[src/rtl/pico_pkg.sv]
// Shared types and constants for the pico register-file write path.
// Latency: none (declarations only).
// Backpressure: none (declarations only).
package pico_pkg;

  localparam int pico_N       = 8;   // data width
  localparam int pico_R       = 32;  // register count
  localparam int PICO_AW      = 5;   // register address width
  localparam int PICO_EXT_REG = 30;  // externally driven register index

  // One register-file write: destination and payload.
  typedef struct packed {
    logic [PICO_AW-1:0] addr;
    logic [pico_N-1:0]  data;
  } rf_wr_t;

  typedef enum logic {
    CORE_PRI = 1'b0,
    FORCE    = 1'b1
  } arb_state_t;

endpackage

[src/rtl/rf_wr_fifo.sv]
// Small synchronous FIFO holding queued debug register writes.
// Latency: an entry pushed at edge t is visible on head_o during cycle t+1.
// Backpressure: pushes are ignored while full, pops ignored while empty; no full bypass.
//
// Ports:
//   clk_i, rst_n_i      clock, synchronous active-low reset (empties the FIFO)
//   push_i/push_dat_i   write request and payload
//   pop_i               consume head entry
//   head_o              current head entry (valid when !empty_o)
//   full_o/empty_o      occupancy flags
module rf_wr_fifo
  import pico_pkg::*;
#(
  parameter  int DEPTH = 2,
  localparam int PW    = $clog2(DEPTH)
) (
  input  logic   clk_i,
  input  logic   rst_n_i,
  input  logic   push_i,
  input  rf_wr_t push_dat_i,
  input  logic   pop_i,
  output rf_wr_t head_o,
  output logic   full_o,
  output logic   empty_o
);

  rf_wr_t        mem [DEPTH];
  // One extra MSB distinguishes full from empty when the index bits match.
  logic [PW:0]   wr_ptr;
  logic [PW:0]   rd_ptr;
  logic          do_push;
  logic          do_pop;

  assign empty_o = (wr_ptr == rd_ptr);
  assign full_o  = (wr_ptr[PW] != rd_ptr[PW]) && (wr_ptr[PW-1:0] == rd_ptr[PW-1:0]);
  assign head_o  = mem[rd_ptr[PW-1:0]];

  // Full is checked before any same-cycle pop, so a full FIFO never accepts.
  assign do_push = push_i && !full_o;
  assign do_pop  = pop_i && !empty_o;

  always_ff @(posedge clk_i) begin
    if (!rst_n_i) begin
      wr_ptr <= '0;
      rd_ptr <= '0;
    end else begin
      if (do_push) wr_ptr <= wr_ptr + (PW+1)'(1);
      if (do_pop)  rd_ptr <= rd_ptr + (PW+1)'(1);
    end
  end

  // Storage needs no reset: entries are only read once the pointers cover them.
  always_ff @(posedge clk_i) begin
    if (do_push) mem[wr_ptr[PW-1:0]] <= push_dat_i;
  end

endmodule

[src/rtl/rf_wr_arb.sv]
// Shares the register-file write port between core writeback (priority) and a debug FIFO.
// Latency: core grant -> rf write 1 cycle; debug push -> rf write 2 cycles minimum.
// Backpressure: wb_ready_o drops for one forced-debug cycle; dbg_ready_o drops while FIFO full.
//
// Ports:
//   clk_i, rst_n_i                        clock, synchronous active-low reset
//   wb_valid_i/wb_addr_i/wb_data_i        core write request (held while wb_ready_o = 0)
//   wb_ready_o                            core request accepted this cycle (state only)
//   dbg_valid_i/dbg_addr_i/dbg_data_i     debug write request into the FIFO
//   dbg_ready_o, dbg_pending_o            FIFO not full / FIFO not empty
//   rf_wr_en_o/rf_addr_o/rf_data_o        registered register-file write port
//   prot_err_o                            one-cycle pulse when a protected write is dropped
module rf_wr_arb
  import pico_pkg::*;
#(
  parameter  int N          = pico_N,
  parameter  int R          = pico_R,
  parameter  int DEPTH      = 2,
  parameter  int STARVE_LIM = 4,
  parameter  int EXT_REG    = PICO_EXT_REG,
  localparam int AW         = $clog2(R)
) (
  input  logic          clk_i,
  input  logic          rst_n_i,
  input  logic          wb_valid_i,
  input  logic [AW-1:0] wb_addr_i,
  input  logic [N-1:0]  wb_data_i,
  output logic          wb_ready_o,
  input  logic          dbg_valid_i,
  input  logic [AW-1:0] dbg_addr_i,
  input  logic [N-1:0]  dbg_data_i,
  output logic          dbg_ready_o,
  output logic          rf_wr_en_o,
  output logic [AW-1:0] rf_addr_o,
  output logic [N-1:0]  rf_data_o,
  output logic          prot_err_o,
  output logic          dbg_pending_o
);

  localparam logic [3:0]    LIM      = 4'(STARVE_LIM);
  localparam logic [AW-1:0] EXT_ADDR = AW'(EXT_REG);

  arb_state_t    state;
  logic [3:0]    starve_cnt;
  logic [3:0]    starve_nxt;

  rf_wr_t        dbg_req;
  rf_wr_t        dbg_head;
  logic          fifo_full;
  logic          fifo_empty;
  logic          dbg_push;

  logic          grant_core;
  logic          grant_dbg;
  logic          grant;
  logic          drop;
  logic [AW-1:0] sel_addr;
  logic [N-1:0]  sel_data;

  assign dbg_req       = '{addr: dbg_addr_i, data: dbg_data_i};
  assign dbg_push      = dbg_valid_i && !fifo_full;
  assign dbg_ready_o   = !fifo_full;
  assign dbg_pending_o = !fifo_empty;
  assign wb_ready_o    = (state == CORE_PRI);

  rf_wr_fifo #(
    .DEPTH (DEPTH)
  ) u_fifo (
    .clk_i      (clk_i),
    .rst_n_i    (rst_n_i),
    .push_i     (dbg_push),
    .push_dat_i (dbg_req),
    .pop_i      (grant_dbg),
    .head_o     (dbg_head),
    .full_o     (fifo_full),
    .empty_o    (fifo_empty)
  );

  always_comb begin
    grant_core = (state == CORE_PRI) && wb_valid_i;
    // Debug wins when forced, or when the core leaves the port idle.
    grant_dbg  = !fifo_empty && ((state == FORCE) || !wb_valid_i);
    grant      = grant_core || grant_dbg;
    sel_addr   = grant_core ? wb_addr_i : dbg_head.addr;
    sel_data   = grant_core ? wb_data_i : dbg_head.data;
    drop       = (sel_addr == '0) || (sel_addr == EXT_ADDR);

    // Counts only core wins while debug waits; every other case (debug grant,
    // forced cycle, empty FIFO) clears it. Since it never moves while the FIFO
    // is empty, FORCE always finds a head entry to pop.
    starve_nxt = '0;
    if (grant_core && !fifo_empty) starve_nxt = starve_cnt + 4'd1;
  end

  always_ff @(posedge clk_i) begin
    if (!rst_n_i) begin
      state      <= CORE_PRI;
      starve_cnt <= '0;
      rf_wr_en_o <= 1'b0;
      prot_err_o <= 1'b0;
      rf_addr_o  <= '0;
      rf_data_o  <= '0;
    end else begin
      starve_cnt <= starve_nxt;
      case (state)
        CORE_PRI: if (starve_nxt == LIM) state <= FORCE;
        FORCE:    state <= CORE_PRI;
        default:  state <= CORE_PRI;
      endcase

      rf_wr_en_o <= grant && !drop;
      prot_err_o <= grant && drop;
      // Idle and dropped cycles leave the last real write's address/data visible.
      if (grant && !drop) begin
        rf_addr_o <= sel_addr;
        rf_data_o <= sel_data;
      end
    end
  end

endmodule
[config.mk]
export PLATFORM = ihp-sg13g2
export DESIGN_NAME = rf_wr_arb
export DESIGN_NICKNAME = d
export VERILOG_FILES = /design/src/rtl/pico_pkg.sv /design/src/rtl/rf_wr_fifo.sv /design/src/rtl/rf_wr_arb.sv
export SDC_FILE = /design/constraint.sdc
export NUM_CORES = 1
export LEC_CHECK = 0
export BUFFER_PORTS_ARGS = -buffer_cell sg13g2_buf_4
export CAP_MARGIN = 20
export CORE_ASPECT_RATIO = 1.25
export CORE_MARGIN = 20
export CORE_UTILIZATION = 50
export DETAILED_ROUTE_END_ITERATION = 12
export GPL_TIMING_DRIVEN = 0
export PLACE_DENSITY = 0.81
export RECOVER_POWER = 25
export SYNTH_ARGS = -nofsm -noshare
export SYNTH_HDL_FRONTEND = slang
export SYNTH_SLANG_ARGS = --single-unit
[constraint.sdc]
create_clock -name clk_i -period 1.4 [get_ports clk_i]
set_clock_uncertainty 0.2 [all_clocks]
set_input_delay 0.07 -clock clk_i [delete_from_list [all_inputs] [get_ports clk_i]]
set_output_delay 0.07 -clock clk_i [all_outputs]
set_load 0.05 [all_outputs]
Word level (Yosys, flattened, before mapping)
Memories as Yosys holds them, arrays and structs flattened. A register that Yosys moved wholly into a read port is not among the register bits.
Cells that the tools add are included.
{ "classes": {"addsub": 3, "eq_ne": 5, "n_mux": 9, "bitwise_logic": 1, "reduce_logical": 17} }
{ "ops": {"columns": ["op", "n"], "rows": [
  ["$logic_and 1x1->1", 9],
  ["$mux 8", 1],
  ["$eq 5x5->1 const B", 1],
  ["$logic_not 5->1", 1],
  ["$mux 1", 5],
  ["$mux 5", 1],
  ["$add 2x1->2 const B", 2],
  ["$add 4x1->4 const B", 1],
  ["$eq 4x3->1 const B", 1],
  ["$logic_not 1->1", 4],
  ["$mux 4", 1],
  ["$logic_or 1x1->1", 3],
  ["$eq 2x2->1", 1],
  ["$pmux 1 s2", 1],
  ["$eq 1x1->1", 1],
  ["$ne 1x1->1", 1],
  ["$not 1->1", 1]
]} }
{ "word_totals": {"reg_bits": 24, "ramBits": 26, "inputBits": 30, "output_inout_bits": 18, "word_cells": 44, "n_memories": 1} }
{ "memory_table": {"columns": ["memory", "words", "word_bits", "read_ports", "rd_ports_with_merged_regs", "wr", "line_no", "text"], "rows": [
  ["u_fifo.mem", 2, 13, 1, 1, 1, "rf_wr_fifo.sv:27", "rf_wr_t mem [DEPTH];"]
]} }

Longest topological paths before layout
Gate-level depths: netlist (run 1).
{ "logic_depth": {"depth_word": 7, "depth_mapped": 8, "ltp_nobuf": 5} }

Cells and area by module
Synthesis (run 1) repeated with hierarchy kept, for this count alone.
{ "unflattened": {"hier_cells": 280, "area_unflattened_um2": 5303.5} }
{ "modules_own_cells": {"columns": ["module", "n_inst", "cells_per_inst", "area_per_inst_um2", "seq_area_each_um2"], "rows": [
  ["rf_wr_arb", 1, 174, 2688.9, 979.8],
  ["rf_wr_fifo", 1, 106, 2614.6, 1518.7]
]} }

Worst setup path before layout (run 1)
No wires, ideal clock.
{ "synth_path": {"path_kind": "flip-flop to flip-flop", "startpoint": "register u_fifo.wr_ptr[0]", "endpoint": "memory u_fifo.mem[1][0] (netlist name)", "setup_ns": 0.122, "arrival_ns": 1.239, "t_required_ns": 1.078, "path_slack_ns": -0.161, "path_stages_with_launch": 7, "n_path_buf": 2, "synth_period_minus_slack_ns": 1.561, "cell_sequence": "dfrbpq_1 -> xnor2_1 -> nand2b_1 -> nand3_1 -> buf_1 -> buf_2 -> mux2_1"} }
{ "synth_between": {"elab_chain_len": 7} }
{ "synth_rtl": {"columns": ["element", "line_no", "text"], "rows": [
  ["from (decl)", "rf_wr_fifo.sv:29", "logic [PW:0] wr_ptr;"],
  ["from (signal assigned)", "rf_wr_fifo.sv:47", "if (do_push) wr_ptr <= wr_ptr + (PW+1)'(1);"],
  ["$eq 1x1->1 *", "rf_wr_fifo.sv:35", "assign full_o = (wr_ptr[PW] != rd_ptr[PW]) && (wr_ptr[PW-1:0] == rd_ptr[PW-1:0]);"],
  ["$logic_and 1x1->1 *", "rf_wr_fifo.sv:35", null],
  ["$logic_not 1->1 *", null, null],
  ["via dbg_ready_o", "rf_wr_arb.sv:32", "output logic dbg_ready_o,"],
  ["$logic_and 1x1->1", "rf_wr_arb.sv:61", "assign dbg_push = dbg_valid_i && !fifo_full;"],
  ["$logic_and 1x1->1 *", "rf_wr_fifo.sv:39", "assign do_push = push_i && !full_o;"],
  ["$mux 1 *", "rf_wr_fifo.sv:54", "if (do_push) mem[wr_ptr[PW-1:0]] <= push_dat_i;"],
  ["$mux 1 (not written as such) *", "rf_wr_fifo.sv:54", null],
  ["to (decl)", "rf_wr_fifo.sv:27", null]
]} }
Mark *: on every way through the listed nets, which the timed path passes. The rest lies on a longest branch.

==> reports/results.txt, run 1 <==
Final hold violation count: 0
H-tree lvl count: 3
Die area: 19800 um2
Syn Inst Count: 263
Nets: 453
Pins over their fanout limit: 0
Remaining antenna violation count after routing: 0
RD Place Congestion: 0.489
Initial antenna violation count: 0
Register-to-Register Path Depth: 9
Worst Path Arrival: 1480 ps
Routed len/inst: 23.5 um
Well Taps: 0
LEAKAGE: 237 nW
Seq/Total Area, Yosys: 49.4%
Setup TNS: -2180 ps
CP Capture Type: flop
Largest net degree at the start of global routing: 9
Flop-to-flop setup slack: -160 ps
Mean Syn Cell Area: 19.2 um2
CTS Root Buffer Type: buf_4
Worst slack at placement: -550 ps
Warnings from Yosys: 1
WP buf/inv: 4
Total CTS buffers: 9
Max Cap Violations: 0
Slew margin rel.: 90.4%
Starting density of the core: 51.4%
Failing checks: negative setup slack
Most frequent cells in the layout: 51 x tiehi, 50 x mux2_1, 47 x buf_1, 46 x buf_4, 45 x dfrbpq_1
# rows: 29
Vias in the first global route: 2350
Post-synthesis register bit count: 51
Worst-Skew Late Latency: 240 ps
Hpwl dp: 7.43 mm
Final WL: 10.0 mm
I/O Buffers: 46
HP Start: wb_data_i[0]
Reg clk slew, reported paths: 50 ps
Delay-heaviest family, CP: buffers and inverters
Crit Reg-Reg Endpoint: rf_data_o[3]
Power per Cell Area: 829 nW/um2
DRC Markers: 0
Slew Limit Fails: 0
Worst Tran Pin Value: 242 ps
Cell Area, Synth: 5060 um2
Core area: 9840 um2
Status: finished with violations
Share of cells above drive strength 1: 18.8%
Required time worst endpoint: 1320 ps
Iter 0 DRT Violations: 143
Antenna cell count: 0
Min Tclk post-route: 1560 ps
Min setup slack post-route: -162 ps
First-pass GRT wire length: 15.9 mm
Hold Path Depth: 5
Clock sinks: 51
Area growth from synthesis to layout: 37.8%
Min-Delay Endpoint: rf_data_o[0]
Most common cell after layout, fill and taps aside: tiehi
GR Overflow Total: 0
Die width: 130 um
# IOs: 48
Unrepaired setup endpoints after global routing: true
Peak supply drop: 6.49 mV
Final worst-path cycle share: 112%
Max incr delay on CP: 250 ps
CTS tree: done
Worst path cell trace: buf_8 > mux2_1 > mux2_1 > or4_1 > buf_8 > buf_16 > buf_16 > a21o_1 > nand3_1
Crit Path Class: flop to flop
Die Y-Extent: 152 um
Synth unique cells: 25
Worst-path fanout max: 8
FMAX: 0.640 GHz
Setup-failing EPs final: 15
CTS max path bufs: 2
Via density: 5.42
First-pass detailed-route iteration total: 4
HP Class: primary input to flop
Worst Setup Start Kind: flop
Synth Flop Type: dfrbpq_1
Vias: 2308
Gr usage total: 7.29%
Slowest-stage cell, CP: or4_1
[layout make-up]
type	count	area [um2]
clock buffer	9	131
inverter	1	5.44
sequential	51	2510
timing repair buffer	99	1260
multi-input combinational	188	2330
fill	424	2870
tie	51	370
buffer	22	336
clock inverter	5	27.2
[worst max-delay path by stage]
stage / slack (ps) / startpoint / endpoint / cells past startpoint
3_3_place_gp: -120 / flop / rf_data_o[3] / 8
5_1_grt: -240 / flop / rf_data_o[3] / 9
4_1_cts: -160 / flop / rf_data_o[3] / 10
3_5_place_dp: -550 / flop / rf_addr_o[4] / 10
6_report: -160 / flop / rf_data_o[3] / 9
2_1_floorplan: -50 / u_fifo.wr_ptr[0] / u_fifo.mem[1][0] / 6
[synth_stat cells, types with 2 or more instances]
cell type,count,area [um2]
mux2_1,52,943
dfrbpq_1,51,2500
and2_1,38,345
nand4_1,16,174
nand3_1,15,136
nand2b_1,14,127
a21o_1,12,152
a22oi_1,11,119
buf_1,10,72.6
xnor2_1,7,102
buf_2,6,54.4
nand2_1,6,43.5
nor2_1,6,43.5
buf_4,3,43.5
buf_8,3,70.8
a21oi_1,2,18.1
nor2b_1,2,18.1
xor2_1,2,29.0
[per-layer routing]
| metal | wire [um] | global-route usage (%) |
|---|---|---|
| Metal2 | 6000 | 21.8 |
| Metal3 | 3610 | 9.16 |
| Metal5 | 0 | 0 |
| Metal4 | 410 | 0 |
[kinds of logic after synthesis]
family                    share of synthesized area (%)
AOI/OAI and AO/OA                                  5.91
and+or+nand+nor                                    18.4
muxes                                              18.7
DFF                                                49.4
xor gates and xnor gates                           2.58
buffers and inverters                              4.88
other                                             0.143
[metrics by stage]
stage          instance area [um2]  utilization (%)  total power, mW  std cells  hold slack (ps)
2_1_floorplan                 5460                -             4.42        313           -0.863
3_3_place_gp                  6130             62.3             4.94        359             66.4
3_5_place_dp                  6250             63.5             5.05        375             68.8
4_1_cts                       7050             71.7             5.88        426             24.4
5_1_grt                       6970             70.9             6.06        426             31.7
6_report                      6970             70.9             5.78        426             35.5
[registers in the layout (all words and copies together), names as in the netlist, named ones only]
register / flops
u_fifo.wr_ptr: 2
starve_cnt: 4
u_fifo.rd_ptr: 2
rf_addr_o: 5
rf_data_o: 8
rf_wr_en_o: 1
u_fifo.mem: 26
prot_err_o: 1
state: 1
[timing repair]
item / 4_1_cts / 5_1_grt
hold buffers: 17 / 0
pin swaps: 21 / 6
setup buffers: 20 / 4
endpoints found under the hold margin: 34 / 0
endpoints found under the setup margin: 31 / 37
gates resized for setup: 32 / 10
[where the power goes]
| part | internal (mW) | total, mW | switching, mW |
|---|---|---|---|
| Clock | 0.248 | 0.567 | 0.319 |
| Combinational | 1.19 | 2.30 | 1.11 |
| Sequential | 2.72 | 2.92 | 0.194 |
[tightest hold or removal path: stages]
cell	delay [ps]
buf_4	60
mux2_1	120
and2_1	80
nand4_1	50
nand3_1	70
No activity file was read; power rests on OpenSTA's default activity.
==> inputs of run 2 (changes only) <==
--- a/config.mk
+++ b/config.mk
@@ -7,12 +7,14 @@
 export LEC_CHECK = 0
 export BUFFER_PORTS_ARGS = -buffer_cell sg13g2_buf_4
 export CAP_MARGIN = 20
+export CELL_PAD_IN_SITES_DETAIL_PLACEMENT = 1
+export CELL_PAD_IN_SITES_GLOBAL_PLACEMENT = 1
 export CORE_ASPECT_RATIO = 1.25
 export CORE_MARGIN = 20
-export CORE_UTILIZATION = 50
+export CORE_UTILIZATION = 42
 export DETAILED_ROUTE_END_ITERATION = 12
 export GPL_TIMING_DRIVEN = 0
-export PLACE_DENSITY = 0.81
+export PLACE_DENSITY = 0.83
 export RECOVER_POWER = 25
 export SYNTH_ARGS = -nofsm -noshare
 export SYNTH_HDL_FRONTEND = slang
==> run 2 against run 1 <==
Effect of this change: the flow still finishes with violations (negative setup slack); total power increased by 6.3%; utilization decreased by 7.4 points; worst hold slack got worse by 6.3 ps; first-iteration DRC count decreased by 4.9%; design area increased by 4.5%; final cell count increased by 1.4%; largest power group unchanged.
==> reports/results.txt, run 2 (same netlist as run 1, synthesis figures left out) <==
Status: finished with violations
Failing checks: negative setup slack
Worst-path fanout max: 8 (unchanged)
Pins over their fanout limit: 0 (unchanged)
Power per Cell Area: 843 nW/um2 (+1.8%)
Number of flip-flops in the largest register: 26 (unchanged)
# rows: 31 (+6.9%)
First-pass detailed-route iteration total: 4 (unchanged)
Clock sinks: 51 (unchanged)
CP Capture Type: flop
Min setup slack post-route: -194 ps (-32.3 ps)
CTS tree: done
Reg clk slew, reported paths: 50 ps (about the same)
FF+latch area: 2510 um2 (about the same)
Fin cells: 432 (+1.4%)
Slowest-stage cell, CP: dfrbpq_2
Largest net degree at the start of global routing: 9 (unchanged)
DRC Markers: 0 (unchanged)
Post-route cell area: 7290 um2 (+4.5%)
Die width: 138 um (+6.3%)
Worst Path Arrival: 1510 ps (+30 ps)
Vias in the first global route: 2537 (+8.0%)
Well Taps: 0 (unchanged)
Die area: 22500 um2 (+13%)
Final hold violation count: 0 (unchanged)
Total CTS buffers: 9 (unchanged)
RD Place Congestion: 0.495 (+1.2%)
Vias: 2374 (+2.9%)
Tot Pwr: 6.15 mW (+6.3%)
Finished Core Util: 63.5% (-7.4 points)
Worst slack at placement: -589 ps (-39.5 ps)
FMAX: 0.627 GHz (-2.0%)
Slew Limit Fails: 0 (unchanged)
WP buf/inv: 5 (+1)
Setup TNS: -3080 ps (-900 ps)
Multi-input logic area: 2350 um2 (+0.86%)
H-tree lvl count: 3 (unchanged)
GR Overflow Total: 0 (unchanged)
Most used cell along the critical path: buf_8
Max Cap Violations: 0 (unchanged)
LEAKAGE: 276 nW (+16%)
# IOs: 48 (unchanged)
Worst Setup Start Kind: flop
Placed Area: 6250 um2 (unchanged)
CTS max path bufs: 2 (unchanged)
Final WL: 12.3 mm (+23%)
Crit Path Class: flop to flop
Share of cells above drive strength 1: 23.6% (+4.8 points)
Min Tclk post-route: 1590 ps (+32.3 ps)
Slew margin rel.: 89.2% (-1.2 points)
Antenna cell count: 0 (unchanged)
Via density: 5.50 (+1.4%)
Most frequent cells in the layout: 52 x buf_4, 51 x tiehi, 48 x mux2_1, 46 x dfrbpq_1
Hpwl dp: 8.49 mm (+14%)
Core area: 11500 um2 (+17%)
Worst Tran Pin Value: 271 ps (+29.2 ps)
Max incr delay on CP: 210 ps (-40 ps)
Final worst-path cycle share: 114% (+2.3 points)
Peak supply drop: 5.73 mV (-12%)
Nets: 459 (+1.3%)
Gr usage total: 7.22% (-0.072 points)
Hold_ws: 29.2 ps (-6.25 ps)
Starting density of the core: 44.1% (-7.3 points)
Setup-failing EPs final: 32 (+17)
CTS Root Buffer Type: buf_4
Delay-heaviest family, CP: buffers and inverters
HP Class: primary input to flop
Area growth from synthesis to layout: 44.0%
Worst path cell trace: buf_8 > buf_16 > mux2_1 > mux2_1 > or4_1 > buf_8 > buf_8 > buf_16 > a21o_1 > nand3_1
Fillers: 717 (+69%)
Most common cell after layout, fill and taps aside: buf_4
Initial antenna violation count: 0 (unchanged)
Remaining antenna violation count after routing: 0 (unchanged)
Die Y-Extent: 163 um (+6.7%)
Placed cells: 375 (unchanged)
First-pass GRT wire length: 17.7 mm (+12%)
Routed len/inst: 28.5 um (+21%)
Unrepaired setup endpoints after global routing: true
Iter 0 DRT Violations: 136 (-4.9%)
Worst-Skew Late Latency: 240 ps (about the same)
I/O Buffers: 46 (unchanged)
Required time worst endpoint: 1320 ps (about the same)
run 2: cell types whose count changed in the layout (fill, tap and decap cells not counted), moves of 3 or more:
cell	delta
buf_16	+4
buf_1	-11
buf_4	+6
buf_8	+3
buf_2	+4
run 2: path summary, 6_finish.rpt:
check,from,end,slack (ps),cells past startpoint
setup / recovery,flop,rf_addr_o[3],-190,10
hold / removal,wb_addr_i[0],prot_err_o,30,4
setup reg to reg,flop,rf_addr_o[3],-190,10
hold reg to reg,starve_cnt[0],starve_cnt[0],100,1
run 2: layer usage:
layer	track usage, %	part of all wire [%]	vias up	routed length, um
Metal5	0	0	-	0
Metal4	0	4.3	0	527
Metal2	21.5	59	1059	7310
Metal1	-	-	1249	-
Metal3	9.09	36	66	4480
run 2: timing repair:
action,4_1_cts,5_1_grt
setup buffers,13,14
resized for setup,45,21
pin swaps,14,13
endpoints found under the hold margin,34,0
endpoints found under the setup margin,34,38
hold buffers,17,0
run 2: worst reg2reg max path, stage by stage, from the launching register on:
cell and delay [ps]:
dfrbpq_2 210, buf_8 80, buf_16 70, mux2_1 170
mux2_1 150, or4_1 190, buf_8 100, buf_8 80
buf_16 70, a21o_1 110, nand3_1 40
run 2: layout make-up:
class                      instances  share of cell area, %
timing repair buffer             106                   21.5
clock buffer                       9                   1.79
sequential                        51                   34.4
clock inverter                     5                  0.374
inverter                           1                 0.0747
buffer                            21                   4.53
tie                               51                   5.08
multi-input combinational        188                   32.3
run 2: power by group:
group / internal, mW / switching (mW)
Combinational: 1.41 / 1.23
Sequential: 2.72 / 0.199
Clock: 0.248 / 0.338
==> inputs of run 3 (changes only) <==
--- a/config.mk
+++ b/config.mk
@@ -14,8 +14,9 @@
 export CORE_UTILIZATION = 42
 export DETAILED_ROUTE_END_ITERATION = 12
 export GPL_TIMING_DRIVEN = 0
-export PLACE_DENSITY = 0.83
+export PLACE_DENSITY = 0.82
 export RECOVER_POWER = 25
 export SYNTH_ARGS = -nofsm -noshare
 export SYNTH_HDL_FRONTEND = slang
+export SYNTH_HIERARCHICAL = 1
 export SYNTH_SLANG_ARGS = --single-unit
==> run 3 against run 2 <==
Effect of this change: the run still ends with negative setup slack unresolved; maximum frequency shrank 12%; count of clock-buffer cells in the layout did not move; sequential cell count is the same; critical path type unchanged; setup slack worse by 230 ps; utilization grew 3.7 points; worst hold slack better by 10 ps; non-clock buffer count rose by 30; routed wire length grew 26%; final cell count up 11%.
==> reports/results.txt, run 3 <==
Final worst-path cycle share: 130% (+16 points)
LEAKAGE: 270 nW (-2.1%)
Setup-failing EPs final: 51 (+59%)
Worst Path Arrival: 1710 ps (+200 ps)
Register-to-Register Path Depth: 10 (unchanged)
FF+latch area: 2510 um2 (about the same)
Worst Tran Pin Value: 270 ps (-0.892 ps)
Multi-input logic area: 2720 um2 (+16%)
Seq/Total Area, Yosys: 47.1% (-2.3 points)
I/O Buffers: 47 (+2.2%)
Warnings from Yosys: 4 (+3)
Number of flip-flops in the largest register: 26 (unchanged)
HP Class: primary input to flop
Simple-Gate Fraction of Synth Area: 21.4% (+3.0 points)
Via density: 6.13 (+12%)
Synth unique cells: 30 (+20%)
Cell Area, Synth: 5300 um2 (+4.8%)
Well Taps: 0 (unchanged)
Synth Flop Type: dfrbpq_1
Worst-path fanout max: 5 (-3)
RD Place Congestion: 0.501 (+1.2%)
Peak supply drop: 6.18 mV (+7.8%)
Syn Inst Count: 280 (+6.5%)
Unrepaired setup endpoints after global routing: true
Largest net degree at the start of global routing: 9 (unchanged)
Starting density of the core: 43.7% (-0.38 points)
Status: finished with violations
Gr usage total: 8.42% (+1.2 points)
Die width: 141 um (+1.7%)
Placed cells: 396 (+5.6%)
Placed Area: 6520 um2 (+4.3%)
Hold Path Depth: 4 (unchanged)
Antenna cell count: 0 (unchanged)
Synth area leader: dfrbpq_1
Vias in the first global route: 2894 (+14%)
HP Start: wb_data_i[4]
Area growth from synthesis to layout: 53.8%
Tot Pwr: 5.97 mW (-2.9%)
Slew Limit Fails: 0 (unchanged)
Post-synthesis register bit count: 51 (unchanged)
Mean Syn Cell Area: 18.9 um2 (-1.5%)
Post-synthesis compound-gate area fraction: 6.16% (+0.25 points)
Nets: 506 (+10%)
Total CTS buffers: 9 (unchanged)
# rows: 32 (+3.2%)
Min Tclk post-route: 1820 ps (+226 ps)
Final hold violation count: 0 (unchanged)
Hpwl dp: 9.09 mm (+7.1%)
Slew margin rel.: 89.2% (about the same)
DRC Markers: 0 (unchanged)
Reg clk slew, reported paths: 50 ps (about the same)
Largest family of logic cells by synthesized area: simple AND/OR/NAND/NOR gates
Iter 0 DRT Violations: 212 (+56%)
Post-route cell area: 8160 um2 (+12%)
Final WL: 15.5 mm (+26%)
FMAX: 0.549 GHz (-12%)
GR Overflow Total: 0 (unchanged)
Min-Delay Endpoint: rf_data_o[4]
Required time worst endpoint: 1290 ps (-30 ps)
Finished Core Util: 67.2% (+3.7 points)
Failing checks: negative setup slack
Crit Path Class: flop to flop
Top cells by count, synth: 51 x dfrbpq_1, 50 x mux2_1, 20 x nor2_1
Flop-to-flop setup slack: -420 ps (-230 ps)
Worst Setup Start Kind: flop
CP Capture Type: flop
First-pass GRT wire length: 21.5 mm (+21%)
Crit Reg-Reg Endpoint: rf_data_o[2]
Die area: 23300 um2 (+3.5%)
Fin cells: 479 (+11%)
Post-synth top area share: 47.1% (-2.3 points)
Fillers: 727 (+1.4%)
Largest cells by area after synthesis: dfrbpq_1 47%, mux2_1 17%, nor4_2 4.1%
Clock sinks: 51 (unchanged)
Min setup slack post-route: -420 ps (-226 ps)
# IOs: 48 (unchanged)
Post-synthesis xor/xnor area fraction: 1.64% (-0.94 points)
CTS tree: done
Most frequent cell after synthesis: dfrbpq_1
Post-cts hold buffer count: 19 (+2)
Pins over their fanout limit: 0 (unchanged)
Worst slack at placement: -829 ps (-240 ps)
Vias: 2935 (+24%)
Die Y-Extent: 166 um (+1.8%)
Power per Cell Area: 731 nW/um2 (-13%)
First-pass detailed-route iteration total: 4 (unchanged)
Core area: 12100 um2 (+5.8%)
Mux cell area share after synthesis: 19.0% (+0.33 points)
Most frequent cells in the layout: 57 x buf_4, 51 x tiehi, 50 x mux2_1, 47 x dfrbpq_1, 45 x buf_1
Remaining antenna violation count after routing: 0 (unchanged)
Max Cap Violations: 0 (unchanged)
CTS max path bufs: 2 (unchanged)
Worst-Skew Late Latency: 240 ps (about the same)
H-tree lvl count: 3 (unchanged)
Initial antenna violation count: 0 (unchanged)
CTS Root Buffer Type: buf_4
Routed len/inst: 32.3 um (+13%)
Share of cells above drive strength 1: 31.3% (+7.7 points)
Most common cell after layout, fill and taps aside: buf_4
run 3: changes by cell type in the layout (fill, tap and decap cells not counted), sizes merged, moves of 7 or more:
cell,before,now
nand4,16,3
a221oi,0,14
and2,38,15
a21o,12,0
nand2b,14,2
nand3,15,6
nor2,7,20
or2,0,13
buf,119,147
nor4,1,25
a22oi,11,0
a21oi,2,10
inv,6,13
nor3,1,13
run 3: how the worst max path moves through the flow:
| stage | from | endpoint | slack (ps) | cells past startpoint |
|---|---|---|---|---|
| floorplan | flop | rf_addr_o[1] | -160 | 7 |
| global placement | u_fifo/rd_ptr[0] | rf_data_o[3] | -340 | 8 |
| detailed placement | flop | rf_addr_o[2] | -830 | 9 |
| CTS | flop | rf_addr_o[2] | -370 | 9 |
| global route | flop | rf_data_o[2] | -510 | 10 |
| finish | flop | rf_data_o[2] | -420 | 10 |
run 3: repair_timing:
action / in CTS / in global routing
endpoints found under the hold margin: 38 / 1
pin swaps: 13 / 14
endpoints found under the setup margin: 51 / 51
setup buffers: 44 / 30
gates resized for setup: 89 / 27
run 3: area by class of cell:
class | instances | area share (%)
buffer | 19 | 3.36
clock buffer | 9 | 1.60
clock inverter | 5 | 0.334
inverter | 8 | 0.912
multi-input combinational | 198 | 33.4
sequential | 51 | 30.7
tie | 51 | 4.54
timing repair buffer | 138 | 25.2
run 3: power breakdown:
group          switching (mW)  internal (mW)  total [mW]
sequential              0.233           2.59        2.82
combinational            1.13           1.42        2.55
clock                   0.342          0.249       0.591
run 3: stage by stage:
stage          setup TNS (ps)  hold WS (ps)
3_5_place_dp           -24550          47.9
5_1_grt                -15750          36.2
3_3_place_gp            -8710          41.5
4_1_cts                 -5480          1.44
6_report               -10830          39.4
2_1_floorplan           -1630         -42.9
run 3: cells by family after synthesis:
group | after synthesis
multiplexers | 55
AND/OR/NAND/NOR | 110
XOR/XNOR | 6
other | 2
AO/OA/AOI/OAI | 27
buffers and inverters | 29
flip-flops | 51
run 3: metal layers:
layer   wire (um)  track usage, %  part of all wire (%)
Metal3       5530            11.0                    36
Metal5          0               0                     0
Metal4       1080          0.0589                   7.0
Metal2       8880            24.2                    57
run 3: critical path: stages (launching register included):
cell and delay, ps:
dfrbpq_2 220, buf_8 90, buf_16 70, mux2_1 150, buf_1 80, nand4_1 180
a221oi_1 220, buf_2 140, buf_1 90, a221oi_1 80, nor4_2 170
